--- src/rtl/uart_tx_if.sv ---
// Host-side handshake bundle for uart_tx_framer.
// With UART_TX_PARITY_INJECT_EN defined, it also carries inject_perr.
interface uart_tx_if #(
  parameter int DATA_W = 8
);
  logic [DATA_W-1:0] tx_data;
  logic [1:0]        parity_type;
  logic              tx_valid;
  logic              tx_ready;
`ifdef UART_TX_PARITY_INJECT_EN
  logic              inject_perr;
`endif

  modport master (
`ifdef UART_TX_PARITY_INJECT_EN
    output inject_perr,
`endif
    output tx_data, parity_type, tx_valid,
    input  tx_ready
  );

  modport slave (
`ifdef UART_TX_PARITY_INJECT_EN
    input  inject_perr,
`endif
    input  tx_data, parity_type, tx_valid,
    output tx_ready
  );
endinterface

--- src/rtl/uart_tx_framer.sv ---
// UART transmit framer: start, DATA_W data bits LSB first, optional parity, and STOP_BITS stop bits.
// Define UART_TX_PARITY_INJECT_EN to add inject_perr, which inverts the transmitted parity bit.
module uart_tx_framer #(
  parameter int DATA_W       = 8,
  parameter int CLKS_PER_BIT = 16,
  parameter int STOP_BITS    = 1
) (
  input  logic       clk,
  input  logic       rst,
  uart_tx_if.slave   bus,
  output logic       tx,
  output logic       tx_busy,
  output logic       tx_done,
  output logic       parity_out
);
  localparam int CW   = (CLKS_PER_BIT > 1) ? $clog2(CLKS_PER_BIT) : 1;
  localparam int BW   = $clog2(DATA_W);
  localparam int SLEN = STOP_BITS * CLKS_PER_BIT;
  localparam int SW   = (SLEN > 1) ? $clog2(SLEN) : 1;

  typedef enum logic [2:0] {IDLE, START, DATA, PARITY, STOP} state_t;

  state_t            state;
  logic [CW-1:0]     clk_cnt;
  logic [BW-1:0]     bit_idx;
  logic [SW-1:0]     stop_cnt;
  logic [DATA_W-1:0] shreg;
  logic              has_par;
  logic              ready_q;
  logic              inj_q;
  logic              bit_end;
  logic              accept;

  assign bus.tx_ready = ready_q;
  assign bit_end      = (clk_cnt == CW'(CLKS_PER_BIT - 1));
  assign accept       = (state == IDLE) && ready_q && bus.tx_valid;

  // Odd parity is also what mode 11 reports, even though it is not framed.
  function automatic logic calc_par(input logic [DATA_W-1:0] d, input logic [1:0] m);
    case (m)
      2'b00:   return 1'b0;
      2'b10:   return ^d;
      default: return ~^d;
    endcase
  endfunction

`ifdef UART_TX_PARITY_INJECT_EN
  always_ff @(posedge clk) begin
    if (rst)         inj_q <= 1'b0;
    else if (accept) inj_q <= bus.inject_perr;
  end
`else
  assign inj_q = 1'b0;
`endif

  always_ff @(posedge clk) begin
    if (rst) begin
      state      <= IDLE;
      clk_cnt    <= '0;
      bit_idx    <= '0;
      stop_cnt   <= '0;
      shreg      <= '0;
      has_par    <= 1'b0;
      tx         <= 1'b1;
      tx_busy    <= 1'b0;
      tx_done    <= 1'b0;
      ready_q    <= 1'b1;
      parity_out <= 1'b0;
    end else begin
      tx_done <= 1'b0;
      case (state)
        IDLE: begin
          tx <= 1'b1;
          if (accept) begin
            shreg      <= bus.tx_data;
            has_par    <= (bus.parity_type == 2'b01) || (bus.parity_type == 2'b10);
            parity_out <= calc_par(bus.tx_data, bus.parity_type);
            clk_cnt    <= '0;
            tx         <= 1'b0;
            tx_busy    <= 1'b1;
            ready_q    <= 1'b0;
            state      <= START;
          end
        end
        START: begin
          if (bit_end) begin
            clk_cnt <= '0;
            bit_idx <= '0;
            tx      <= shreg[0];
            state   <= DATA;
          end else begin
            clk_cnt <= clk_cnt + 1'b1;
          end
        end
        DATA: begin
          if (bit_end) begin
            clk_cnt <= '0;
            if (bit_idx == BW'(DATA_W - 1)) begin
              if (has_par) begin
                tx    <= parity_out ^ inj_q;
                state <= PARITY;
              end else begin
                tx       <= 1'b1;
                stop_cnt <= SW'(SLEN - 1);
                tx_done  <= (SLEN == 1);
                state    <= STOP;
              end
            end else begin
              bit_idx <= bit_idx + 1'b1;
              shreg   <= shreg >> 1;
              tx      <= shreg[1];
            end
          end else begin
            clk_cnt <= clk_cnt + 1'b1;
          end
        end
        PARITY: begin
          if (bit_end) begin
            clk_cnt  <= '0;
            tx       <= 1'b1;
            stop_cnt <= SW'(SLEN - 1);
            tx_done  <= (SLEN == 1);
            state    <= STOP;
          end else begin
            clk_cnt <= clk_cnt + 1'b1;
          end
        end
        STOP: begin
          // stop_cnt counts down the whole stop period so tx_done lands on its last cycle.
          if (stop_cnt == '0) begin
            tx_busy <= 1'b0;
            ready_q <= 1'b1;
            state   <= IDLE;
          end else begin
            stop_cnt <= stop_cnt - 1'b1;
            tx_done  <= (stop_cnt == SW'(1));
          end
        end
        default: state <= IDLE;
      endcase
    end
  end
endmodule

--- src/flat_wrapper.sv ---
// flat-port wrapper written by rule: the top's interface ports become plain ports
module uart_tx_framer_flat 
#(
  parameter int DATA_W       = 8,
  parameter int CLKS_PER_BIT = 16,
  parameter int STOP_BITS    = 1
)
  (clk, rst, tx, tx_busy, tx_done, parity_out, bus_tx_data, bus_parity_type, bus_tx_valid, bus_tx_ready);
  uart_tx_if #(.DATA_W(DATA_W)) bus_i ();
  input  logic clk;
  input  logic rst;
  output logic tx;
  output logic tx_busy;
  output logic tx_done;
  output logic parity_out;
  input wire logic [$bits(bus_i.tx_data)-1:0] bus_tx_data;
  input wire logic [$bits(bus_i.parity_type)-1:0] bus_parity_type;
  input wire logic [$bits(bus_i.tx_valid)-1:0] bus_tx_valid;
  output wire logic [$bits(bus_i.tx_ready)-1:0] bus_tx_ready;
  assign bus_i.tx_data = bus_tx_data;
  assign bus_i.parity_type = bus_parity_type;
  assign bus_i.tx_valid = bus_tx_valid;
  assign bus_tx_ready = bus_i.tx_ready;
  uart_tx_framer #(.DATA_W(DATA_W), .CLKS_PER_BIT(CLKS_PER_BIT), .STOP_BITS(STOP_BITS)) u_core (.clk(clk), .rst(rst), .bus(bus_i), .tx(tx), .tx_busy(tx_busy), .tx_done(tx_done), .parity_out(parity_out));
endmodule
--- config.mk ---
export PLATFORM = asap7
export DESIGN_NAME = uart_tx_framer_flat
export DESIGN_NICKNAME = d
export VERILOG_FILES = /design/src/rtl/uart_tx_if.sv /design/src/rtl/uart_tx_framer.sv /design/src/flat_wrapper.sv
export SDC_FILE = /design/constraint.sdc
export NUM_CORES = 1
export LEC_CHECK = 0
export BUFFER_PORTS_ARGS = -buffer_cell BUFx2_ASAP7_75t_R
export CAP_MARGIN = 20
export CORE_MARGIN = 2
export CORE_UTILIZATION = 40
export CORNER = WC
export DETAILED_ROUTE_END_ITERATION = 10
export PLACE_DENSITY_LB_ADDON = 0.3
export SETUP_SLACK_MARGIN = 5.0
export SLEW_MARGIN = 20
export SYNTH_ARGS = -nofsm -noshare
export SYNTH_HDL_FRONTEND = slang
export SYNTH_SLANG_ARGS = --single-unit
--- constraint.sdc ---
# times in ps, capacitances in fF
create_clock -name clk -period 480 [get_ports clk]
set_input_delay 48 -clock clk [delete_from_list [all_inputs] [get_ports clk]]
set_output_delay 48 -clock clk [all_outputs]
set_load 10 [all_outputs]
==> run metrics <==
synth top area cells DFFHQNx1 32%, AO21x1 6.6%, OA211x2 6.5%; # Max-Cap Violations 0; Async SR Flop Fraction 0%; flop-to-flop setup slack 31 ps; Ys Warns 1; First DRT Iteration DRCs 43; RSZ-0062 raised after global routing false; Hold Path Class primary input to flip-flop; Mean Syn Cell Area 0.1302 um^2; Antenna diodes 0; Residual DRC 0; Vias 1646; worst reg2reg endpoint u_core.stop_cnt[1]$_SDFFE_PP0P_; fill count 314; first-pass GRT wire length 693 um; final instance area 26.77 um^2; # H-tree levels 1; Crit Path Category flip-flop to flip-flop; clock skew 8.504 ps; die height 11.93 um; Fmax 2225 MHz; M2 Wirelength 188 um; antenna-violating nets left 0; top-count cell post-synth DFFHQNx1; critical path's slowest cell DFFHQNx1; min Tclk post-route 449.4 ps; Post-DP Area 26.27 um^2; worst-path fanout max 7; top_reg_cell synth DFFHQNx1; Detailed Route WL 416 um; Final Hold Viols 0; count of final setup violators 0; CTS tree built; max incr delay on CP 114 ps; R2R cell count 6; Distinct cells, synth 30; crit-path cells BUFx6f, NAND2x1, NOR3x1, OR4x1, OA211x2, NOR2x1; synth-to-layout area growth 6.496%; global route overflow 0; family with the most delay on the worst path simple AND/OR/NAND/NOR gates; slew at the pin closest to its max-slew limit 200.3 ps; CTS sink cnt 28; top-area cell type share of the netlist area 32.48%; clock-pin slew on the worst setup and hold paths 77 ps; area taken by multi-input logic gates 14.00 um^2; power per cell area 4970 mW/mm^2; area leader, netlist DFFHQNx1; setup TNS 0 ps; Buf/Inv on CP 1; Critical Path Start Type flip-flop; Final Cycle Share 93.63%; sequential-to-total area share from yosys stat 32.48%; register bit count reported by yosys 28; CTS Buf Count 3; First-pass DRT Iterations 3; Post-synth top cells 28 x DFFHQNx1, 19 x AO21x1, 17 x INVx1, 15 x NAND2x1, 14 x OA211x2; Mapped Cells 193; share of cells above drive strength 1 31.53%; Worst path depth 6; Pleak 306.8 nW; site row count 28; maximum number of pins on one net before global-route repair 18; Root Buffer BUFx2; GP Congestion 0.5282; critical path endpoint u_core.stop_cnt[1]$_SDFFE_PP0P_; Top Ports 18; number of port buffers 17; GRT Util Overall 3.711%; Critical Path End Type flip-flop; Worst EP arrival 509 ps; synthesized area 25.14 um^2; die width 11.93 um; worst endpoint required time 540 ps; Slew headroom 37.39%; Initial Util 42.46%; hpwl dp 314.1 um; detailed-route vias per instance 6.355; syn_nets 206; IR drop worst, VDD 1.282 mV; vias in the first global route 1506; fin. max-slew vios 0; area of the die 142.3 um^2; Nets 217; routed wl M3 185 um; worst setup path start u_core.state[1]$_SDFFE_PP0P_; largest buffer count on any clock path 2; WL M4 29 um; Worst-Skew Late Latency 79 ps; Register Area 8.165 um^2; drt wl/cell 1.606 um; status finished clean; RR Startpoint u_core.state[1]$_SDFFE_PP0P_; Core ar. 59.19 um^2; Hold Buf Count CTS 0
-- worst register-to-register path: stages, from the launching register on --
cell and delay [ps]:
DFFHQNx1 114, BUFx6f 42, NAND2x1 51, NOR3x1 52, OR4x1 84, OA211x2 69
NOR2x1 18
-- kinds of logic (layout without fill, tap and decap cells) --
group / after synthesis / count (layout) / synth area share (%)
compound gates: 55 / 55 / 25.23
xor+xnor: 10 / 10 / 6.381
buf+inv: 36 / 46 / 11.89
flops: 28 / 28 / 32.48
simple gates: 64 / 64 / 24.01
-- cell usage in the layout (no fill, tap or decap), drive strengths merged --
cell type	Yosys	routed
OA31	1	1
AND3	11	11
INV	17	17
OR2	1	1
AO221	1	1
AND2	5	5
AOI21	8	8
OAI21	4	4
NAND2	15	15
DFFHQN	28	28
OR4	5	5
AO21	19	19
AOI221	1	1
OA211	14	14
AO211	1	1
XNOR2	7	7
NOR3	3	3
OR3	10	10
AOI211	3	3
OR5	1	1
AND4	4	4
NOR2	9	9
AO32	1	1
XOR2	3	3
BUF	19	29
OA21	2	2
-- state kept, by name (all words and copies together), names as in the netlist, 3 cells and up --
signal and flops:
u_core.shreg 8, u_core.clk_cnt 4, u_core.stop_cnt 4, u_core.state 3, u_core.bit_idx 3
-- report_power, final --
part	switching (mW)	total, mW	internal [mW]
logic	0.0221	0.0418	0.0194
registers	0.00394	0.0665	0.0624
clock network	0.0168	0.0248	0.00804
total	0.0428	0.133	0.0899
-- metrics by stage --
stage	utilization [%]	hold WS (ps)	power, mW	worst slack [ps]	cells
3_5_place_dp	44.38	92.86	0.1105	13.40	254
6_report	45.22	5.557	0.1331	30.60	259
2_1_floorplan	-	62.97	0.1135	27.92	193
5_1_grt	45.22	2.817	0.1379	20.68	259
4_1_cts	44.95	7.117	0.1337	11.66	258
3_3_place_gp	44.38	94.66	0.1105	17.00	254
-- final cells by class --
type | instances | share of cell area, %
tap | 56 | 6.100
sequential | 28 | 30.50
inverter | 17 | 2.778
timing repair buffer | 25 | 7.081
clock buffer | 4 | 1.253
multi-input combinational | 129 | 52.29
-- metal layers --
metal	share of wire [%]	up-vias	GRT usage (%)
M1	-	687	-
M5	2.9	0	0.9740
M2	45	882	8.835
M6	0	0	0
M4	7.0	12	1.235
M3	44	65	6.965
M7	0	-	0
-- how the worst min path moves through the flow --
stage / start / to / slack (ps) / cells past startpoint
6_report: rst / u_core.tx_busy$_SDFFE_PP0P_ / 6 / 2
5_1_grt: rst / u_core.tx_busy$_SDFFE_PP0P_ / 3 / 2
3_5_place_dp: u_core.stop_cnt[3]$_SDFFE_PP0P_ / u_core.tx_done$_SDFF_PP0_ / 93 / 1
2_1_floorplan: rst / u_core.tx$_SDFFE_PP1P_ / 63 / 1
4_1_cts: rst / u_core.tx_busy$_SDFFE_PP0P_ / 7 / 2
3_3_place_gp: u_core.stop_cnt[3]$_SDFFE_PP0P_ / u_core.tx_done$_SDFF_PP0_ / 95 / 1
-- what timing repair did --
item	CTS	global route
endpoints found under the setup margin	0	8
resized for setup	0	1
setup buffers	0	1
No activity file was read; power rests on OpenSTA's default activity.
